## src/rtl/camera_timer_pkg.sv

```systemverilog
// Shared constants and types for the camera exposure timer slice.
package camera_timer_pkg;

    typedef enum logic {
        ST_IDLE  = 1'b0,
        ST_COUNT = 1'b1
    } state_t;

    localparam int unsigned EXP_TIME_W_DEF   = 5;
    localparam int unsigned EXP_PRESCALE_DEF = 1;

    // Prescale counter width: $clog2(PRESCALE+1), never less than one bit.
    function automatic int unsigned prescale_width(input int unsigned prescale);
        int unsigned w;
        w = $clog2(prescale + 1);
        return (w < 1) ? 1 : w;
    endfunction

endpackage

```

## src/rtl/tick_prescaler.sv

```systemverilog
// Divides the clock into exposure units: tick is high while running with the counter at zero.
module tick_prescaler
    import camera_timer_pkg::*;
#(
    parameter int unsigned PRESCALE = EXP_PRESCALE_DEF
) (
    input  logic clk,
    input  logic reset,
    input  logic load,
    input  logic run,
    output logic tick
);

    localparam int unsigned    CW     = prescale_width(PRESCALE);
    localparam logic [CW-1:0]  RELOAD = CW'(PRESCALE - 1);

    logic [CW-1:0] cnt;

    always_ff @(posedge clk) begin
        if (reset) begin
            cnt <= '0;
        end else if (load) begin
            cnt <= RELOAD;
        end else if (run) begin
            if (cnt == '0) begin
                cnt <= RELOAD;
            end else begin
                cnt <= cnt - CW'(1);
            end
        end
    end

    assign tick = run && (cnt == '0);

endmodule

```

## src/rtl/exposure_timer.sv

```systemverilog
// Exposure-duration timer: counts ex_time units of PRESCALE cycles, then pulses done and sets ovf.
// Optional retrigger of a running exposure: define EXPOSURE_TIMER_RETRIGGER_EN.
module exposure_timer
    import camera_timer_pkg::*;
#(
    parameter int unsigned TIME_W   = EXP_TIME_W_DEF,
    parameter int unsigned PRESCALE = EXP_PRESCALE_DEF
) (
    input  logic              clk,
    input  logic              reset,
    input  logic              start,
    input  logic              abort,
    input  logic [TIME_W-1:0] ex_time,
    output logic              busy,
    output logic [TIME_W-1:0] remaining,
    output logic              done,
    output logic              ovf
);

    state_t            state, state_n;
    logic [TIME_W-1:0] remaining_n;
    logic              done_n;
    logic              ovf_n;
    logic              load;
    logic              run;
    logic              tick;

    // Kept independent of abort/start so tick never feeds back into its own enable.
    assign run  = (state == ST_COUNT) && (remaining != '0);
    assign busy = (state == ST_COUNT);

    tick_prescaler #(
        .PRESCALE(PRESCALE)
    ) u_prescaler (
        .clk  (clk),
        .reset(reset),
        .load (load),
        .run  (run),
        .tick (tick)
    );

    always_ff @(posedge clk) begin
        if (reset) begin
            state     <= ST_IDLE;
            remaining <= '0;
            done      <= 1'b0;
            ovf       <= 1'b0;
        end else begin
            state     <= state_n;
            remaining <= remaining_n;
            done      <= done_n;
            ovf       <= ovf_n;
        end
    end

    always_comb begin
        state_n     = state;
        remaining_n = remaining;
        done_n      = 1'b0;
        ovf_n       = ovf;
        load        = 1'b0;
        unique case (state)
            ST_IDLE: begin
                if (start && !abort) begin
                    state_n     = ST_COUNT;
                    remaining_n = ex_time;
                    ovf_n       = 1'b0;
                    load        = 1'b1;
                end
            end
            ST_COUNT: begin
                if (abort) begin
                    state_n     = ST_IDLE;
                    remaining_n = '0;
`ifdef EXPOSURE_TIMER_RETRIGGER_EN
                end else if (start) begin
                    remaining_n = ex_time;
                    ovf_n       = 1'b0;
                    load        = 1'b1;
`endif
                end else if (remaining == '0) begin
                    state_n = ST_IDLE;
                    done_n  = 1'b1;
                    ovf_n   = 1'b1;
                end else if (tick) begin
                    remaining_n = remaining - TIME_W'(1);
                end
            end
            default: begin
                state_n = ST_IDLE;
            end
        endcase
    end

endmodule

```

## config.mk

```make
export PLATFORM = ihp-sg13g2
export DESIGN_NAME = exposure_timer
export DESIGN_NICKNAME = d
export VERILOG_FILES = /design/src/rtl/camera_timer_pkg.sv /design/src/rtl/tick_prescaler.sv /design/src/rtl/exposure_timer.sv
export SDC_FILE = /design/constraint.sdc
export NUM_CORES = 1
export LEC_CHECK = 0
export ABC_AREA = 1
export CORE_AREA = 20 20 83 86
export DETAILED_ROUTE_END_ITERATION = 12
export DIE_AREA = 0 0 103 106
export DONT_BUFFER_PORTS = 1
export MAX_ROUTING_LAYER = Metal4
export PLACE_DENSITY = 0.32
export SLEW_MARGIN = 10
export SYNTH_ARGS = -nofsm -noshare
export SYNTH_HDL_FRONTEND = slang
export SYNTH_SLANG_ARGS = --single-unit
```

## constraint.sdc

```tcl
create_clock -name clk -period 1 [get_ports clk]
set_input_delay 0.05 -clock clk [delete_from_list [all_inputs] [get_ports clk]]
set_output_delay 0.05 -clock clk [all_outputs]
set_load 0.03 [all_outputs]
```

==> reports/summary.txt, run 1 <==
RUN STATUS
---------------------------------------------------------------------------------
Result of the run .................................................. complete, no violations

YOSYS
---------------------------------------------------------------------------------
Count of yosys warnings during synthesis ...........................            1
Distinct cell type count after synthesis ...........................           19
Fraction of the yosys area taken by sequential cells ...............        45.0%
Fraction of post-synthesis cell area in the top cell type by area ..        45.0%
Synth Register Bits ................................................            8
Synth top area cells ............................................... dfrbpq_1, nand2_1, nor2b_1, a21oi_1, inv_1
Post-synthesis cell count ..........................................           64
Most area-hungry cell type in the Yosys netlist ....................     dfrbpq_1
Syn Area/Cell ......................................................    13.6 um^2
Dominant register cell in the synthesized netlist ..................     dfrbpq_1
Cell Area, Synth ...................................................     871 um^2

CLOCKING
---------------------------------------------------------------------------------
Clock tree from TritonCTS ..........................................         done
Buffer depth of the longest clock path .............................            2
Clk root buf .......................................................        buf_2
Register clock-pin slew on the reported worst setup and hold paths .      0.06 ns
CTS H-tree depth ...................................................            1
Number of clock sinks ..............................................            8
Later-pin clock latency in the skew report .........................      0.16 ns
TritonCTS buffer count .............................................            3
# Post-CTS Setup Buffers ...........................................            0

PWR
---------------------------------------------------------------------------------
Highest ir drop seen on vdd ........................................      4.93 mV
Power density over the cells .......................................  698 nW/um^2
Total power ........................................................       739 uW
Leakage power summed over all cells ................................       169 nW

STA
---------------------------------------------------------------------------------
Endpoints failing hold .............................................            0
Pins over their fanout limit .......................................            0
Worst Skew .........................................................  0.000613 ns
Smallest hold slack ................................................    0.0434 ns
Post-route minimum period ..........................................     0.866 ns
Unrepaired setup endpoints after global routing ....................           no
Final Cycle Share ..................................................        86.6%
Setup-failing EPs final ............................................            0
Worst Tran Pin Value ...............................................     0.204 ns
Achievable clock frequency .........................................     1150 MHz
Fin Setup TNS ......................................................         0 ns
Worst slew margin relative to its limit ............................        91.9%
Fin worst setup slack ..............................................     0.134 ns
Final count of pins violating max slew .............................            0

GRT
---------------------------------------------------------------------------------
Combined global-route utilization of all metal layers ..............        4.20%
Via count of the first global-routing pass .........................          494
Largest net degree at the start of global routing ..................            7
Overflow left after global routing .................................            0
Global-route wire length before repair .............................      3300 um
Number of antenna violations at the first check in global routing ..            0

WORST SETUP PATH
---------------------------------------------------------------------------------
Destination of the worst register-to-register timing path .......... remaining[1]
Worst setup path start ............................................. remaining[0]
Flop-to-flop setup slack ...........................................      0.13 ns
Combined buffer and inverter count along the critical path .........            0
Maximum fanout encountered on the critical timing path .............            4
RR Startpoint ...................................................... remaining[0]
Worst reg-to-reg path cell count ...................................            5
Crit start category ................................................    flip-flop
Slowest CP cell ....................................................     dfrbpq_1
Arr. time, crit path ...............................................      0.92 ns
Worst path max stage delay .........................................      0.21 ns
Worst Setup End Kind ...............................................    flip-flop
Required time reported for the critical path endpoint ..............      1.05 ns
Classification of the worst setup path ............................. flip-flop to flip-flop
Top delay family on crit path ...................................... simple AND/OR/NAND/NOR gates
Cells along the critical path ...................................... nor3_1 > nand4_1 > nand2_2 > nand2b_1 > nor2b_1

PLACEMENT
---------------------------------------------------------------------------------
Detailed-placement wirelength estimate .............................      1620 um
Dpl ws .............................................................     0.107 ns
PortBufs ...........................................................            0
RD Place Congestion ................................................        0.622

DETAILED ROUTING
---------------------------------------------------------------------------------
Post-route ant nets ................................................            0
Vias ...............................................................          431
1st-iter DRT viols .................................................           18
Vias/cell ..........................................................         5.01
DRC violations left ................................................            0
Length of the first detailed-routing pass in iterations ............            3
Overall routed net length ..........................................      2000 um
Detail-routed net length per standard cell .........................      23.2 um

MIN PATH
---------------------------------------------------------------------------------
Worst Hold End ..................................................... remaining[4]
Worst hold path type ............................................... input pin to flip-flop
Number of cells on the worst hold path .............................            3
Hold Crit Start ....................................................        abort

FLOORPLAN
---------------------------------------------------------------------------------
Full die area ......................................................   10900 um^2
Number of rows created at floorplan ................................           16
Ports placed on the boundary .......................................           17
Placeable core region ..............................................    3770 um^2
Effective utilization at floorplan .................................        23.1%
Count of inserted tapcells .........................................            0
Die boundary width .................................................       103 um
Die Ht .............................................................       106 um

CELLS AND AREA
---------------------------------------------------------------------------------
Number of diodes ...................................................            0
Area overhead of the layout relative to synthesis ..................        21.5%
Nets ...............................................................           97
Fill cell total of the finished layout .............................          277
Utilization after layout ...........................................        28.0%
Proportion of layout cells with a drive suffix above 1 .............        10.5%

JOB
---------------------------------------------------------------------------------
MaxCap Viol Count ..................................................            0

-- Yosys cell counts (2+ instances only) --
| cell type | instances |
|---|---|
| a21oi_1 | 5 |
| nor2_1 | 2 |
| o21ai_1 | 2 |
| nor2_2 | 2 |
| dfrbpq_1 | 8 |
| inv_1 | 8 |
| xnor2_1 | 2 |
| nor3_1 | 2 |
| nand2_1 | 17 |
| nor2b_1 | 6 |
| a22oi_1 | 2 |
-- flip-flops by register name, indices dropped and copies added (netlist names) --
signal     count
done           1
busy           1
ovf            1
remaining      5
-- what timing repair did --
action / CTS / global route
endpoints found under the hold margin: 4 / 1
resized for setup: 0 / 1
endpoints found under the setup margin: 0 / 2
hold buffers: 1 / 1
-- how the worst max path moves through the flow --
stage	endpoint	depth (start not counted)
after floorplan	remaining[1]	6
after global placement	remaining[1]	5
after detailed placement	remaining[1]	5
after CTS	remaining[1]	5
after global routing	remaining[3]	7
final	remaining[1]	5
-- worst reg2reg max path: cells and delay by family (launching register included) --
family | cells | stage delay, ns
simple gates | 5 | 0.55
flops | 1 | 0.21
-- logic make-up after synthesis --
| group | Yosys count | synth area share (%) |
|---|---|---|
| buf+inv | 9 | 6.25 |
| compound gates | 10 | 11.2 |
| other cells | 1 | 0.833 |
| simple gates | 34 | 33.3 |
| xor+xnor | 2 | 3.33 |
| flops | 8 | 45.0 |
-- report_power, final --
part / internal (mW) / switching (mW) / total (mW)
sequential: 0.455 / 0.0113 / 0.466
combinational: 0.0529 / 0.0797 / 0.133
clock: 0.0597 / 0.0802 / 0.140
total: 0.567 / 0.171 / 0.739
-- per-layer routing --
layer	routed length, um	up-vias	global-route usage, %
Metal1	-	245	-
Metal2	1050	186	7.26
Metal4	0	0	0
Metal5	0	-	-
Metal3	951	0	5.00
-- per-stage QoR --
step	instances	area (um^2)
2_1_floorplan	71	922
3_3_place_gp	81	994
3_5_place_dp	81	994
4_1_cts	85	1040
5_1_grt	86	1060
6_report	86	1060
-- cell type report --
cell class / instances / area, um^2 / area share [%]
inverter: 9 / 54.4 / 5.15
timing repair buffer: 12 / 105 / 9.95
multi-input combinational: 46 / 421 / 39.8
sequential: 8 / 392 / 37.0
clock buffer: 3 / 27.2 / 2.57
tie: 8 / 58.1 / 5.49
-- cell usage in the layout (no fill, tap or decap) --
master / n
nand4_1: 1
nand3_1: 1
nor2b_1: 6
nor3_1: 2
nand2b_1: 1
nor3_2: 1
nor2_1: 2
xnor2_1: 2
dfrbpq_1: 8
a21o_1: 1
a22oi_1: 2
nor2_2: 2
inv_4: 1
nor2b_2: 1
a21oi_1: 5
o21ai_1: 2
tiehi: 8
buf_2: 3
nand2_1: 16
dlygate4sd3_1: 2
buf_1: 10
nand2_2: 1
inv_1: 8
Power figures use the tool's default switching activity.
==> run 2, diff against run 1 <==
PLACE_DENSITY = not set   (was 0.32)
==> reports/summary.txt, run 2 (synthesis results as in run 1) <==
PLACEMENT
-------------------------------------------------------------------------------------
Placed instance area ...................................................     980 um^2
PortBufs ...............................................................            0
RD Place Congestion ....................................................        0.644
Detailed-placement wirelength estimate .................................      1510 um
Dpl ws .................................................................    0.0843 ns

CELLS AND AREA
-------------------------------------------------------------------------------------
Register containing the most flip-flops in the final layout ............    remaining
Area overhead of the layout relative to synthesis ......................        19.6%
Most frequent standard cell in the layout excluding fill and tap cells .      nand2_1
Number of diodes .......................................................            0
Footprint of the multi-input gates .....................................     417 um^2
Fill cell total of the finished layout .................................          267
Nets ...................................................................           96
Number of flip-flops in the largest register ...........................            5
Sequential standard cell area ..........................................     396 um^2
Proportion of layout cells with a drive suffix above 1 .................        11.8%
Highest-count cells in the layout ignoring fill and taps ............... nand2_1, buf_1, inv_1, tiehi
Area of all placed cells without fillers ...............................    1040 um^2

PWR
-------------------------------------------------------------------------------------
Switch Pwr .............................................................       155 uW
Share of power burned in combinational logic ...........................        17.3%
Internal power of the cells ............................................       567 uW
Clock group share of total power .......................................        17.5%
Highest ir drop seen on vdd ............................................      6.20 mV
Power density over the cells ...........................................  694 nW/um^2
Switching fraction of total power ......................................        21.5%
Power share of the sequential group ....................................        65.2%
Leakage power summed over all cells ....................................       173 nW

GRT
-------------------------------------------------------------------------------------
Combined global-route utilization of all metal layers ..................        3.60%
Number of antenna violations at the first check in global routing ......            0
Via count of the first global-routing pass .............................          447
Largest net degree at the start of global routing ......................            6
Overflow left after global routing .....................................            0
Global-route wire length before repair .................................      2920 um

STA
-------------------------------------------------------------------------------------
Achievable clock frequency .............................................     1120 MHz
Worst slew margin relative to its limit ................................        91.8%
Fin worst setup slack ..................................................     0.108 ns
Smallest hold slack ....................................................    0.0133 ns
Fin Setup TNS ..........................................................         0 ns
Unrepaired setup endpoints after global routing ........................           no
Endpoints failing hold .................................................            0
Worst Tran Pin Value ...................................................     0.205 ns
Pins over their fanout limit ...........................................            0
Final count of pins violating max slew .................................            0
Post-route minimum period ..............................................     0.892 ns
Setup-failing EPs final ................................................            0
Worst Skew .............................................................   0.00130 ns
Final Cycle Share ......................................................        89.2%

DETAILED ROUTING
-------------------------------------------------------------------------------------
Metal4 wire len ........................................................         0 um
Detail Route Metal3 WL .................................................       816 um
Post-route ant nets ....................................................            0
Length of the first detailed-routing pass in iterations ................            4
Overall routed net length ..............................................      1830 um
DRC violations left ....................................................            0
Metal2 wire length .....................................................      1010 um
Detail-routed net length per standard cell .............................      21.5 um
Vias ...................................................................          402
1st-iter DRT viols .....................................................           31
Vias/cell ..............................................................         4.73

CLOCKING
-------------------------------------------------------------------------------------
TritonCTS buffer count .................................................            3
CTS H-tree depth .......................................................            1
Later-pin clock latency in the skew report .............................      0.15 ns
Buffer depth of the longest clock path .................................            2
Register clock-pin slew on the reported worst setup and hold paths .....      0.05 ns
Clock tree from TritonCTS ..............................................         done
Number of clock sinks ..................................................            8
Clk root buf ...........................................................        buf_2

WORST SETUP PATH
-------------------------------------------------------------------------------------
Combined buffer and inverter count along the critical path .............            1
Required time reported for the critical path endpoint ..................      1.03 ns
Worst path max stage delay .............................................      0.19 ns
Cells along the critical path .......................................... inv_1 > nand3_1 > nor3_2 > nor2b_2 > nand2_1 > nand2_1 > nor2b_1
Slowest CP cell ........................................................     dfrbpq_1
Classification of the worst setup path ................................. flip-flop to flip-flop
Worst Setup End Kind ...................................................    flip-flop
Maximum fanout encountered on the critical timing path .................            4
Most used cell, CP .....................................................      nand2_1
Top delay family on crit path .......................................... simple AND/OR/NAND/NOR gates
Crit start category ....................................................    flip-flop
Arr. time, crit path ...................................................      0.92 ns

RUN STATUS
-------------------------------------------------------------------------------------
Result of the run ...................................................... complete, no violations

FLOORPLAN
-------------------------------------------------------------------------------------
Ports placed on the boundary ...........................................           17
Number of rows created at floorplan ....................................           16
Die boundary width .....................................................       103 um
Effective utilization at floorplan .....................................        23.1%
Count of inserted tapcells .............................................            0
Die Ht .................................................................       106 um
Placeable core region ..................................................    3770 um^2
Full die area ..........................................................   10900 um^2

JOB
-------------------------------------------------------------------------------------
MaxCap Viol Count ......................................................            0

MIN PATH
-------------------------------------------------------------------------------------
Worst hold path type ................................................... input pin to flip-flop

run 2: final timing paths:
check,from,to,slack [ns],depth (start not counted)
hold / removal,ex_time[4],remaining[4],0.01,2
hold reg to reg,remaining[2],done,0.37,3
setup / recovery,remaining[2],remaining[1],0.11,7
setup reg to reg,remaining[2],remaining[1],0.11,7
run 2: layout make-up:
type                       count  share of cell area (%)
sequential                     8                    38.0
timing repair buffer          11                    8.54
tie                            8                    5.57
clock buffer                   3                    2.61
inverter                       9                    5.23
multi-input combinational     46                    40.1
run 2: through the flow:
step | util, % | total power, mW | cells
after global placement | 26.0 | 0.593 | 79
after CTS | 27.1 | 0.727 | 83
after floorplan | - | 0.565 | 71
after global routing | 27.6 | 0.764 | 85
final | 27.6 | 0.722 | 85
after detailed placement | 26.0 | 0.595 | 79
run 2: routing by layer:
layer	GRT usage, %	up-vias	share of wire [%]
Metal5	-	-	0
Metal4	0	0	0
Metal3	4.38	0	45
Metal2	6.11	159	55
Metal1	-	243	-
run 2: repair_timing:
item,4_1_cts,5_1_grt
hold buffers,1,0
setup buffers,0,2
gates resized for setup,0,2
setup endpoints to repair,0,4
hold endpoints to repair,4,0
run 2: power groups by stage:
stage / combinational (mW) / clock, mW / sequential [mW]
2_1_floorplan: 0.0736 / 0 / 0.491
3_3_place_gp: 0.118 / 0 / 0.475
3_5_place_dp: 0.120 / 0 / 0.475
4_1_cts: 0.124 / 0.135 / 0.468
5_1_grt: 0.142 / 0.150 / 0.472
6_report: 0.125 / 0.126 / 0.471
==> run 3, diff against run 2 <==
RECOVER_POWER = 50   (was not set)
==> reports/summary.txt, run 3 (synthesis results as in run 1) <==
FLOORPLAN
-------------------------------------------------------------------------------------
Full die area ..........................................................   10900 um^2
Placeable core region ..................................................    3770 um^2
Number of rows created at floorplan ....................................           16
Die boundary width .....................................................       103 um
Ports placed on the boundary ...........................................           17
Count of inserted tapcells .............................................            0
Effective utilization at floorplan .....................................        23.1%
Die Ht .................................................................       106 um

STA
-------------------------------------------------------------------------------------
Worst slew margin relative to its limit ................................        91.8%
Pins over their fanout limit ...........................................            0
Achievable clock frequency .............................................     1110 MHz
Fin Setup TNS ..........................................................         0 ns
Setup-failing EPs final ................................................            0
Final Cycle Share ......................................................        90.4%
Worst Tran Pin Value ...................................................     0.205 ns
Worst Skew .............................................................   0.00124 ns
Post-route minimum period ..............................................     0.904 ns
Endpoints failing hold .................................................            0
Fin worst setup slack ..................................................    0.0963 ns
Unrepaired setup endpoints after global routing ........................           no
Final count of pins violating max slew .................................            0

WORST SETUP PATH
-------------------------------------------------------------------------------------
Maximum fanout encountered on the critical timing path .................            5
Worst reg-to-reg path cell count .......................................            7
Crit start category ....................................................    flip-flop
Required time reported for the critical path endpoint ..................      1.03 ns
Flop-to-flop setup slack ...............................................       0.1 ns
Destination of the worst register-to-register timing path .............. remaining[1]
Classification of the worst setup path ................................. flip-flop to flip-flop
Worst setup path start ................................................. remaining[0]
End point of the critical path ......................................... remaining[1]
Arr. time, crit path ...................................................      0.94 ns
Worst Setup End Kind ...................................................    flip-flop
RR Startpoint .......................................................... remaining[0]

CELLS AND AREA
-------------------------------------------------------------------------------------
Number of diodes .......................................................            0
Highest-count cells in the layout ignoring fill and taps ............... nand2_1, buf_1, inv_1, tiehi, dfrbpq_1
Area of all placed cells without fillers ...............................    1040 um^2
Number of flip-flops in the largest register ...........................            5
Register containing the most flip-flops in the final layout ............    remaining
Nets ...................................................................           96
Most frequent standard cell in the layout excluding fill and tap cells .      nand2_1
Area overhead of the layout relative to synthesis ......................        19.4%
Proportion of layout cells with a drive suffix above 1 .................        10.6%

GRT
-------------------------------------------------------------------------------------
Largest net degree at the start of global routing ......................            6
Combined global-route utilization of all metal layers ..................        3.60%
Via count of the first global-routing pass .............................          447
Overflow left after global routing .....................................            0
Global-route wire length before repair .................................      2920 um
Number of antenna violations at the first check in global routing ......            0

DETAILED ROUTING
-------------------------------------------------------------------------------------
Post-route ant nets ....................................................            0
Metal4 wire len ........................................................         0 um
Metal2 wire length .....................................................      1010 um
Length of the first detailed-routing pass in iterations ................            4
Vias ...................................................................          403
1st-iter DRT viols .....................................................           31
Detail Route Metal3 WL .................................................       815 um
Detail-routed net length per standard cell .............................      21.4 um
Vias/cell ..............................................................         4.74
Overall routed net length ..............................................      1820 um
DRC violations left ....................................................            0

PLACEMENT
-------------------------------------------------------------------------------------
Placed instance area ...................................................     980 um^2
Detailed-placement wirelength estimate .................................      1510 um
PortBufs ...............................................................            0
RD Place Congestion ....................................................        0.644
Dpl ws .................................................................    0.0843 ns

CLOCKING
-------------------------------------------------------------------------------------
CTS H-tree depth .......................................................            1
Number of clock sinks ..................................................            8
Clock tree from TritonCTS ..............................................         done
Later-pin clock latency in the skew report .............................      0.15 ns
Buffer depth of the longest clock path .................................            2
Clk root buf ...........................................................        buf_2
TritonCTS buffer count .................................................            3
Register clock-pin slew on the reported worst setup and hold paths .....      0.05 ns

MIN PATH
-------------------------------------------------------------------------------------
Worst hold path type ................................................... input pin to flip-flop

PWR
-------------------------------------------------------------------------------------
Power density over the cells ...........................................  694 nW/um^2
Highest ir drop seen on vdd ............................................      6.20 mV
Leakage power summed over all cells ....................................       173 nW

JOB
-------------------------------------------------------------------------------------
MaxCap Viol Count ......................................................            0

RUN STATUS
-------------------------------------------------------------------------------------
Result of the run ...................................................... complete, no violations

-- run 3: cell count changes in the layout (fill, tap and decap cells not counted) --
cell      before  now
dfrbpq_1       6    7
dfrbpq_2       2    1
-- run 3: cell type report --
cell class / count / area, um^2
fillers: 268 / 2730
inverters: 9 / 54.4
flip-flops and latches: 8 / 394
clock buffers: 3 / 27.2
repair buffers: 11 / 88.9
multi-input cells: 46 / 417
tie cells: 8 / 58.1
-- run 3: how the worst min path moves through the flow --
stage,start,endpoint,slack [ns],depth (start not counted)
after CTS,ex_time[4],remaining[4],0.008,2
after global placement,reset,remaining[4],0.11,1
after floorplan,reset,busy,0.10,1
final,ex_time[4],remaining[4],0.01,2
after global routing,ex_time[4],remaining[4],0.02,2
after detailed placement,reset,remaining[4],0.11,1
-- run 3: per-layer routing --
layer / global-route usage (%) / part of all wire (%)
Metal2: 6.11 / 55
Metal3: 4.38 / 45
Metal4: 0 / 0
Metal5: - / 0
-- run 3: through the flow --
stage	hold WS (ns)	utilization, %	std cells	power, mW
after floorplan	0.103	-	71	0.565
after global placement	0.107	26.0	79	0.593
after detailed placement	0.109	26.0	79	0.595
after CTS	0.00787	27.1	83	0.727
after global routing	0.0226	27.5	85	0.762
final	0.0133	27.5	85	0.721
-- run 3: timing repair --
action                     4_1_cts  5_1_grt
setup buffers                    0        2
hold endpoints to repair         4        0
resized for setup                0        2
hold buffers                     1        0
setup endpoints to repair        0        4
-- run 3: worst max-delay path, stage by stage (launching register included) --
cell and delay, ns:
dfrbpq_1 0.22, nor2_2 0.07, nand3_1 0.13, nor3_2 0.14
nor2b_2 0.07, nand2_1 0.05, nand2_1 0.05, nor2b_1 0.05
-- run 3: where the power goes --
group          internal, mW  total, mW  switching [mW]
logic                0.0498      0.125          0.0755
clock network        0.0593      0.126          0.0668
registers             0.457      0.470          0.0129
total                 0.566      0.721           0.155
